`src/rtl/cache_mem_arbiter.sv`:
```
// Shares one physical-memory line port between the icache (I) and dcache (D).
// Latency: a request seen at edge N drives pmem strobes during cycle N+1; the resp is combinational off pmem_resp.
// Backpressure: requesters hold their request until x_resp; the losing side waits in place, with round-robin on ties.
module cache_mem_arbiter #(
    parameter int ADDR_W = 16,
    parameter int LINE_W = 128
) (
    input  logic              clk,
    input  logic              reset_n,
    input  logic              i_read,
    input  logic [ADDR_W-1:0] i_addr,
    output logic [LINE_W-1:0] i_rdata,
    output logic              i_resp,
    input  logic              d_read,
    input  logic              d_write,
    input  logic [ADDR_W-1:0] d_addr,
    input  logic [LINE_W-1:0] d_wdata,
    output logic [LINE_W-1:0] d_rdata,
    output logic              d_resp,
    output logic              pmem_read,
    output logic              pmem_write,
    output logic [ADDR_W-1:0] pmem_addr,
    output logic [LINE_W-1:0] pmem_wdata,
    input  logic [LINE_W-1:0] pmem_rdata,
    input  logic              pmem_resp,
    output logic              arb_busy
);

    localparam logic [1:0] S_IDLE    = 2'd0;
    localparam logic [1:0] S_SERVE_I = 2'd1;
    localparam logic [1:0] S_SERVE_D = 2'd2;

    localparam logic G_I = 1'b0;
    localparam logic G_D = 1'b1;

    logic [1:0]        state_q,      state_d;
    logic              last_grant_q, last_grant_d;
    logic [ADDR_W-1:0] cmd_addr_q,   cmd_addr_d;
    logic [LINE_W-1:0] cmd_wdata_q,  cmd_wdata_d;
    logic              cmd_rd_q,     cmd_rd_d;
    logic              cmd_wr_q,     cmd_wr_d;

    logic i_req;
    logic d_req;
    logic serving;

    assign i_req   = i_read;
    assign d_req   = d_read | d_write;
    assign serving = (state_q == S_SERVE_I) || (state_q == S_SERVE_D);

    // Next-state: arbitrate only in IDLE; a write beats a read on the D side.
    always_comb begin
        state_d      = state_q;
        last_grant_d = last_grant_q;
        cmd_addr_d   = cmd_addr_q;
        cmd_wdata_d  = cmd_wdata_q;
        cmd_rd_d     = cmd_rd_q;
        cmd_wr_d     = cmd_wr_q;
        case (state_q)
            S_IDLE: begin
                if (i_req && (!d_req || last_grant_q == G_D)) begin
                    state_d      = S_SERVE_I;
                    last_grant_d = G_I;
                    cmd_addr_d   = i_addr;
                    cmd_rd_d     = 1'b1;
                    cmd_wr_d     = 1'b0;
                end else if (d_req) begin
                    state_d      = S_SERVE_D;
                    last_grant_d = G_D;
                    cmd_addr_d   = d_addr;
                    cmd_wdata_d  = d_wdata;
                    cmd_rd_d     = d_read & ~d_write;
                    cmd_wr_d     = d_write;
                end
            end
            S_SERVE_I, S_SERVE_D: begin
                if (pmem_resp) begin
                    state_d = S_IDLE;
                end
            end
            default: state_d = S_IDLE;
        endcase
    end

    // State and command registers; reset aborts any transaction in flight.
    always_ff @(posedge clk or negedge reset_n) begin
        if (!reset_n) begin
            state_q      <= S_IDLE;
            last_grant_q <= G_D;
            cmd_addr_q   <= '0;
            cmd_wdata_q  <= '0;
            cmd_rd_q     <= 1'b0;
            cmd_wr_q     <= 1'b0;
        end else begin
            state_q      <= state_d;
            last_grant_q <= last_grant_d;
            cmd_addr_q   <= cmd_addr_d;
            cmd_wdata_q  <= cmd_wdata_d;
            cmd_rd_q     <= cmd_rd_d;
            cmd_wr_q     <= cmd_wr_d;
        end
    end

    // Outputs: memory is driven from the latched command only while serving,
    // and the response is steered to the owner of the transaction.
    always_comb begin
        pmem_read  = serving & cmd_rd_q;
        pmem_write = serving & cmd_wr_q;
        pmem_addr  = serving ? cmd_addr_q  : '0;
        pmem_wdata = serving ? cmd_wdata_q : '0;
        i_resp     = (state_q == S_SERVE_I) & pmem_resp;
        d_resp     = (state_q == S_SERVE_D) & pmem_resp;
        i_rdata    = i_resp ? pmem_rdata : '0;
        d_rdata    = d_resp ? pmem_rdata : '0;
        arb_busy   = (state_q != S_IDLE);
    end

endmodule

```
`config.mk`:
```
export PLATFORM = asap7
export DESIGN_NAME = cache_mem_arbiter
export DESIGN_NICKNAME = d
export VERILOG_FILES = /design/src/rtl/cache_mem_arbiter.sv
export SDC_FILE = /design/constraint.sdc
export NUM_CORES = 1
export LEC_CHECK = 0
export BUFFER_PORTS_ARGS = -buffer_cell BUFx2_ASAP7_75t_R
export CORE_AREA = 1 1 23.1 23.3
export CORNER = TC
export CTS_CLUSTER_SIZE = 16
export DETAILED_ROUTE_END_ITERATION = 6
export DIE_AREA = 0 0 24.1 24.3
export SKIP_CTS_REPAIR_TIMING = 1
export SLEW_MARGIN = 20
export SYNTH_ARGS = -nofsm -noshare
export SYNTH_HDL_FRONTEND = slang
export SYNTH_SLANG_ARGS = --single-unit
export TNS_END_PERCENT = 20
```
`constraint.sdc`:
```
# times in ps, capacitances in fF
create_clock -name clk -period 700 [get_ports clk]
set_input_delay 140 -clock clk [delete_from_list [all_inputs] [get_ports clk]]
set_output_delay 140 -clock clk [all_outputs]
set_load 2 [all_outputs]
```
==> metrics.md, run 1 <==
| Metric | Value |
|---|---|
| Status | completed |
| Layout Utilization | 0.4217 |
| H-tree levels | 4 |
| Largest net degree at the start of global routing | 131 |
| Distinct cells, synth | 22 |
| Core footprint | 487.8 um2 |
| Detail Route Antenna Nets | 0 |
| Critical path peak fanout | 113 |
| FF-to-FF path depth | 4 |
| Most used DFF post-synth | DFFASRHQNx1 |
| Final wirelength | 5.901 mm |
| Horiz. Die Dim | 24.10 um |
| Peak supply drop | 3.103 mV |
| Simple-Gate Fraction of Synth Area | 0.2609 |
| Slew HR | 0.2755 |
| Reg area | 56.48 um2 |
| Final Hold Viols | 0 |
| Via count | 13.68k |
| Crit-path slowest cell | AND3x1 |
| Clock skew after layout | 5.751 ps |
| GRT overflow | 0 |
| Initial core utilization | 0.2933 |
| Multi-input gate area | 71.33 um2 |
| Overall routing resource usage | 0.1167 |
| Number of global-route vias before repair | 12.78k |
| Via-per-instance ratio | 6.573 |
| Clock power frac | 0.161 |
| Worst-path clk slew | 14 ps |
| Slowest cell delay on critical path | 77 ps |
| Remaining DRCs | 0 |
| Adder-Cell Fraction of Synth Area | 0 |
| IO Count | 699 |
| Synth cell count leaders | 257 x AND2x2, 149 x DFFASRHQNx1, 146 x NOR2x1, 146 x OA211x2, 133 x INVx1 |
| Xor/xnor share of the synthesized area | 0.001121 |
| Critical Path Sink Type | output pin |
| Fraction of layout cells with a size suffix above 1 | 0.6246 |
| Max Root-Sink Buffers | 2 |
| Switch Pwr | 836.7 uW |
| Critical path cell sequence | INVx1, AND3x1, BUFx10, AND2x2, BUFx2 |
| Num CTS Buffers | 17 |
| Post-synth top area cell | DFFASRHQNx1 |
| Final HPWL DP | 4.694 mm |
| Gate power share | 0.569 |
| Worst-margin pin slew | 231.8 ps |
| CTS root buffer | BUFx8 |
| CTS tree | built |
| Synth Warn # | 1 |
| Most frequent cell after synthesis | AND2x2 |
| Drt wl/cell | 2.834 um |
| Switching Share | 0.4289 |
| Final slew viol count | 0 |
| Max Freq | 1738 MHz |
| Die ar. | 585.6 um2 |
| Compound-cell area share of the yosys netlist | 0.2366 |
| WP data arrival | 435 ps |
| Worst endpoint required time | 560 ps |
| PortBufs | 698 |
| Non-filler cells, final | 2082 |
| Cell count after synthesis | 1135 |
| Worst setup margin | 124.7 ps |
| Yosys top cell area share | 0.3949 |
| RSZ-0062 raised after global routing | false |
| Hold Path Class | register to register |
| Top cells by area, synth | DFFASRHQNx1 39%, AND2x2 16%, OA211x2 12% |
| Register bit count reported by yosys | 149 |
| DRT iter0 DRCs | 252 |
| Post-Syn Area | 143.0 um2 |
| Row cnt | 82 |
| WHS Path Cells | 1 |
| Final setup fails | 0 |
| Area of placed instances | 197.6 um2 |
| Critical path class | register to output pin |
| Pre-CTS WS | 166.5 ps |
| Filler cells | 2486 |
| Flop pwr share | 0.271 |
| Post-route setup TNS | 0 ps |
| Lkg Pwr | 0.1815 uW |
| PwrDens | 9484 nW/um2 |
| TritonRoute pass-1 iters | 4 |
| Async SR Flop Fraction | 1.000 |
| First-pass GRT wire length | 8.236 mm |
| Syn Area/Cell | 0.1260 um2 |
| Finished Cell Area | 205.7 um2 |
| MaxCap Viol Count | 0 |
| Sequential share of the synthesized area | 0.3949 |
| Diode count | 0 |
| Main combinational cell family by area after synthesis | simple AND/OR/NAND/NOR gates |
| Clock latency on the worst-skew pair | 79 ps |
| Die height | 24.30 um |
| Sink Count | 149 |
| Final worst-path cycle share | 0.8219 |
| Gpl congestion | 0.6068 |
| Int Pwr | 1114 uW |
| Min cycle time layout | 575.3 ps |
| CP Launch Type | register |
| P&R area growth vs syn | 43.81% |
| Placed Cells | 2048 |
| Nets | 2199 |
==> layer usage <==
layer / global-route usage / wire (um) / vias up
M7: 0 / 0 / -
M4: 0.07087 / 796 / 433
M3: 0.2138 / 2550 / 1111
M5: 0.09817 / 840 / 8
M6: 0 / 0 / 4
M2: 0.2015 / 1713 / 7087
M1: - / - / 5041
==> registers in the layout (all words and copies together), names as in the netlist <==
register	cells
last_grant_q	1
cmd_addr_q	16
cmd_wr_q	1
cmd_rd_q	1
cmd_wdata_q	128
state_q	2
==> layout make-up <==
class / instances / area share
timing repair buffer: 715 / 0.2598
inverter: 133 / 0.02842
clock buffer: 21 / 0.02913
sequential: 149 / 0.2746
multi-input combinational: 740 / 0.3467
clock inverter: 11 / 0.006379
tie: 149 / 0.03168
tap: 164 / 0.02325
==> worst max-delay path, delay by kind of cell (launching register included) <==
| family | cells | cell delay [ps] |
|---|---|---|
| buffers and inverters | 3 | 109 |
| and+or+nand+nor | 2 | 121 |
| DFF | 1 | 77 |
==> power groups by stage <==
stage | registers (uW) | clock network (uW) | logic (uW)
6_report | 528 | 313 | 1110
5_1_grt | 536 | 326 | 1160
4_1_cts | 528 | 318 | 1120
3_5_place_dp | 531 | 0 | 1110
3_3_place_gp | 531 | 0 | 1110
2_1_floorplan | 520 | 0 | 823
==> final timing paths <==
path / start / end / slack [ps]
worst max-delay path: state_q[1] / d_rdata[124] / 125
worst min-delay path: cmd_addr_q[3] / cmd_addr_q[3] / 59
worst max register to register: state_q[0] / cmd_wdata_q[37] / 316
worst min register to register: cmd_addr_q[3] / cmd_addr_q[3] / 59
max in group asynchronous: reset_n / cmd_wdata_q[63] / 492
min in group asynchronous: reset_n / cmd_wdata_q[11] / 60
==> cell families (layout without fill, tap and decap cells) <==
family | Yosys count | count (layout)
AOI/OAI and AO/OA | 313 | 313
xor gates and xnor gates | 1 | 1
buffers and inverters | 245 | 880
DFF | 149 | 149
other | 1 | 149
and+or+nand+nor | 426 | 426
==> through the flow <==
| stage | hold slack (ps) | power, uW |
|---|---|---|
| floorplan | 57.15 | 1342 |
| global placement | 58.76 | 1643 |
| detailed placement | 58.79 | 1644 |
| CTS | 58.72 | 1963 |
| global route | 56.64 | 2026 |
| finish | 58.94 | 1951 |
==> placed cells by master, fill, tap and decap left out, types with 3 or more instances in the layout <==
master         n
AO21x1        87
TIEHIx1      149
AOI22x1       16
INVx5          5
OA211x2      146
OAI21x1       17
BUFx3          9
BUFx10         5
AO21x2        43
BUFx2        698
BUFx16f       17
AND2x2       257
DFFASRHQNx1  149
INVx4          3
BUFx6f         4
NAND2x1       18
NOR2x1       146
INVx1        132
(Power assumes the default switching activity.)
==> run 2: changes to the inputs <==
clock period = 565 ps   (was 700 ps; I/O delays follow)
==> metrics.md, run 2 (synthesis results as in run 1) <==
| Metric | Value |
|---|---|
| Lkg Pwr | 0.1817 uW |
| Max FFs per register | 128 |
| WP data arrival | 395 ps |
| Clock skew after layout | 8.238 ps |
| TritonRoute pass-1 iters | 4 |
| Critical path peak fanout | 61 |
| Via-per-instance ratio | 6.545 |
| Int Pwr | 1366 uW |
| Largest net degree at the start of global routing | 133 |
| PortBufs | 698 |
| Slew HR | 0.2969 |
| Critical path cell sequence | INVx1, AND3x1, BUFx6f, AND2x2, BUFx2 |
| Max Freq | 1969 MHz |
| CTS tree | built |
| Most flop-heavy register | cmd_wdata_q |
| Die ar. | 585.6 um2 |
| Via count | 13.67k |
| Min cycle time layout | 507.9 ps |
| Switching Share | 0.4339 |
| Pre-CTS WS | 119.8 ps |
| Placed Cells | 2055 |
| Final Hold Viols | 0 |
| Worst endpoint required time | 452 ps |
| Nets | 2205 |
| Clock latency on the worst-skew pair | 82 ps |
| CP Launch Type | register |
| RSZ-0062 raised after global routing | false |
| Horiz. Die Dim | 24.10 um |
| Fraction of layout cells with a size suffix above 1 | 0.6258 |
| Switch Pwr | 1047 uW |
| M4 wire length | 804 um |
| Worst-margin pin slew | 225.0 ps |
| GRT overflow | 0 |
| Row cnt | 82 |
| Clock power frac | 0.157 |
| Final slew viol count | 0 |
| Core footprint | 487.8 um2 |
| Commonest non-fill, non-tap cells in the layout | 697 x BUFx2, 257 x AND2x2, 149 x DFFASRHQNx1, 149 x TIEHIx1 |
| Status | completed |
| Critical Path Sink Type | output pin |
| Diode count | 0 |
| M3 wire len | 2.533 mm |
| Remaining DRCs | 0 |
| Final setup fails | 0 |
| Detail Route Antenna Nets | 0 |
| Post-route setup TNS | 0 ps |
| Slowest cell delay on critical path | 78 ps |
| DRT iter0 DRCs | 271 |
| Crit-path slowest cell | DFFASRHQNx1 |
| Die height | 24.30 um |
| CTS root buffer | BUFx8 |
| Num CTS Buffers | 17 |
| Final worst-path cycle share | 0.8990 |
| Overall routing resource usage | 0.1180 |
| Regs by FF count | cmd_wdata_q: 128 flops, cmd_addr_q: 16 flops, state_q: 2 flops |
| Non-filler cells, final | 2088 |
| Sink Count | 149 |
| Most common cell after layout, fill and taps aside | BUFx2 |
| H-tree levels | 4 |
| Gpl congestion | 0.5706 |
| Final wirelength | 5.948 mm |
| Final HPWL DP | 4.770 mm |
| Gate power share | 0.572 |
| PwrDens | 11720 nW/um2 |
| First-pass GRT wire length | 8.335 mm |
| IO Count | 699 |
| Drt wl/cell | 2.849 um |
| MaxCap Viol Count | 0 |
| Number of global-route vias before repair | 12.92k |
| Hold Path Class | primary input to asynchronous set/reset pin |
| Worst setup margin | 57.07 ps |
| Initial core utilization | 0.2933 |
| Min Hold Slack | 44.23 ps |
| WL M2 | 1.746 mm |
| Flop pwr share | 0.271 |
| P&R area growth vs syn | 43.94% |
| Peak supply drop | 3.346 mV |
| Critical path class | register to output pin |
| Max Root-Sink Buffers | 2 |
| Worst-path clk slew | 14 ps |
run 2: changes by cell type in the layout (fill, tap and decap cells not counted), sizes merged:
cell | before | now
INV | 143 | 146
BUF | 736 | 739
run 2: worst paths after layout:
check                              startpoint  slack [ps]               end  cells past startpoint
min in group clk                    d_addr[9]          49     cmd_addr_q[9]                      3
worst min register to register  cmd_addr_q[5]          59     cmd_addr_q[5]                      1
worst max-delay path               state_q[1]          57      d_rdata[124]                      5
max in group asynchronous             reset_n         408   cmd_wdata_q[19]                      2
worst min-delay path                  reset_n          44    cmd_wdata_q[5]                      1
worst max register to register     state_q[0]         213  cmd_wdata_q[123]                      4
run 2: power by group through the flow:
stage	clock (uW)	sequential [uW]	combinational (uW)
3_5_place_dp	0	658	1390
4_1_cts	384	654	1390
6_report	380	654	1380
3_3_place_gp	0	659	1390
2_1_floorplan	0	644	1020
5_1_grt	395	664	1450
run 2: cell type report:
class                           count  area, um2
Fill cell                        2572      281.9
Multi-Input combinational cell    740      71.33
Sequential cell                   149      56.48
Timing Repair Buffer              721      53.80
Tie cell                          149      6.517
Inverter                          133      5.847
Clock buffer                       18      5.482
Tap cell                          164      4.782
Clock inverter                     14      1.662
run 2: per-stage QoR:
step	total power (uW)	instance area (um2)	utilization
finish	2414	205.9	0.4221
global route	2511	205.9	0.4221
CTS	2430	205.5	0.4212
detailed placement	2045	198.3	0.4066
global placement	2044	198.3	0.4066
floorplan	1663	149.5	-
run 2: metal layers:
layer	share of wire	global-route usage	vias up
M6	0	0	0
M7	0	0	-
M1	-	-	5053
M5	0.15	0.1002	6
M4	0.14	0.07272	451
M2	0.29	0.2067	7017
M3	0.43	0.2124	1138
run 2: worst max-delay path: cells and delay by family (launching register included):
family	cells	cell delay [ps]
AND/OR/NAND/NOR	2	110
buffers and inverters	3	96
flip-flops	1	78
==> run 3: changes to the inputs <==
CORE_AREA = 2.5 2.5 21.6 21.8   (was 1 1 23.1 23.3)
PLACE_DENSITY = 0.74   (was not set)
TNS_END_PERCENT = 5   (was 20)
==> metrics.md, run 3 (synthesis results as in run 1) <==
| Metric | Value |
|---|---|
| M4 wire length | 1.267 mm |
| Clock latency on the worst-skew pair | 85 ps |
| Worst endpoint required time | 452 ps |
| Drt wl/cell | 3.307 um |
| RSZ-0062 raised after global routing | false |
| CTS tree | built |
| TritonRoute pass-1 iters | 4 |
| FF-to-FF path depth | 4 |
| Sink Count | 149 |
| IO Count | 699 |
| Hold Path Class | primary input to asynchronous set/reset pin |
| Initial core utilization | 0.3970 |
| Worst-margin pin slew | 274.4 ps |
| Max Root-Sink Buffers | 2 |
| Worst Path Buf+Inv | 3 |
| Slowest cell delay on critical path | 87 ps |
| Status | completed |
| Nets | 2201 |
| Critical Path Sink Type | output pin |
| WP data arrival | 430 ps |
| Lkg Pwr | 0.1787 uW |
| Die height | 24.30 um |
| Top cell family by delay on the critical path | simple AND/OR/NAND/NOR gates |
| Diode count | 0 |
| Slew HR | 0.1425 |
| Final wirelength | 6.809 mm |
| PwrDens | 11510 nW/um2 |
| Final HPWL DP | 5.632 mm |
| CP Launch Type | register |
| Via-per-instance ratio | 6.843 |
| DRT iter0 DRCs | 485 |
| MaxCap Viol Count | 0 |
| M3 wire len | 2.841 mm |
| Critical path class | register to output pin |
| Most common cell after layout, fill and taps aside | BUFx2 |
| Fraction of layout cells with a size suffix above 1 | 0.6248 |
| Final setup fails | 0 |
| Final worst-path cycle share | 0.9602 |
| PortBufs | 698 |
| Post-route setup TNS | 0 ps |
| Max Freq | 1843 MHz |
| Remaining DRCs | 0 |
| Detail Route Antenna Nets | 0 |
| Critical R2R Launch | state_q[0] |
| Clock skew after layout | 5.931 ps |
| Die ar. | 585.6 um2 |
| RR Endpoint | cmd_wdata_q[7] |
| Max FFs per register | 128 |
| First-pass GRT wire length | 9.187 mm |
| Largest net degree at the start of global routing | 130 |
| Most flop-heavy register | cmd_wdata_q |
| Num CTS Buffers | 17 |
| GRT overflow | 0 |
| Peak supply drop | 4.035 mV |
| Crit-path slowest cell | AND3x1 |
| Critical path cell sequence | INVx1, AND3x1, BUFx10, AND2x2, BUFx2 |
| P&R area growth vs syn | 42.15% |
| Layout Utilization | 0.5644 |
| Worst reg2reg setup slack | 185 ps |
| Number of global-route vias before repair | 12.70k |
| Via count | 14.09k |
| H-tree levels | 4 |
| Horiz. Die Dim | 24.10 um |
| Row cnt | 70 |
| Critical path peak fanout | 69 |
| CTS root buffer | BUFx4 |
| Gpl congestion | 0.6944 |
| Core footprint | 360.3 um2 |
| WL M2 | 1.739 mm |
| CP Launch Point | state_q[0] |
| Final Hold Viols | 0 |
| Worst-path clk slew | 18 ps |
| Min cycle time layout | 542.5 ps |
| Regs by FF count | cmd_wdata_q: 128 flops, cmd_addr_q: 16 flops, state_q: 2 flops |
| Path length in cells of the critical path | 5 |
| Final slew viol count | 0 |
| Overall routing resource usage | 0.1323 |
| Commonest non-fill, non-tap cells in the layout | 698 x BUFx2, 257 x AND2x2, 149 x DFFASRHQNx1, 149 x TIEHIx1 |
[run 3: changes by cell type in the layout (fill, tap and decap cells not counted), moves of 2 or more]
cell | before | now
BUFx10 | 2 | 19
BUFx3 | 15 | 7
BUFx6f | 5 | 7
BUFx16f | 16 | 0
INVx5 | 1 | 4
INVx8 | 2 | 0
INVx4 | 6 | 2
[run 3: worst max-delay path by stage]
| stage | end | slack, ps |
|---|---|---|
| finish | i_rdata[95] | 22 |
| global route | i_rdata[95] | 13 |
| CTS | i_rdata[95] | 34 |
| detailed placement | i_rdata[95] | 98 |
| global placement | d_rdata[13] | 102 |
| floorplan | i_rdata[100] | 221 |
[run 3: metal layers]
metal | vias to the layer above | track usage
M3 | 1333 | 0.2398
M2 | 7257 | 0.2060
M4 | 446 | 0.1147
M1 | 5044 | -
M5 | 6 | 0.1023
M6 | 4 | 0.0006157
M7 | - | 0
[run 3: stage by stage]
stage          std cells  hold slack, ps  cell area, um2  worst slack [ps]  power [uW]
2_1_floorplan       1283           57.15           149.5             221.5        1663
3_3_place_gp        2026           58.71           197.4             101.8        2057
3_5_place_dp        2026           58.84           197.4             97.55        2064
4_1_cts             2057           40.68           202.5             34.01        2348
5_1_grt             2059           31.75           203.3             12.79        2428
6_report            2059           34.71           203.3             22.50        2340
[run 3: worst register-to-register path: stages (launching register included)]
cell and delay [ps]:
DFFASRHQNx1 77, OA211x2 94, BUFx6f 64, OA211x2 109
AO21x2 27
[run 3: area by class of cell]
type                       count  area, um2
clock inverter                12      1.429
tie                          149      6.517
fill                        1924      156.9
multi-input combinational    740      71.33
tap                          140      4.082
clock buffer                  19      3.616
inverter                     133      5.847
timing repair buffer         717      54.03
sequential                   149      56.48
[run 3: where the power goes]
group	switching, uW	internal (uW)	total [uW]
Clock	137	144	281
Combinational	790	616	1410
Sequential	122	532	654
Total	1050	1290	2340
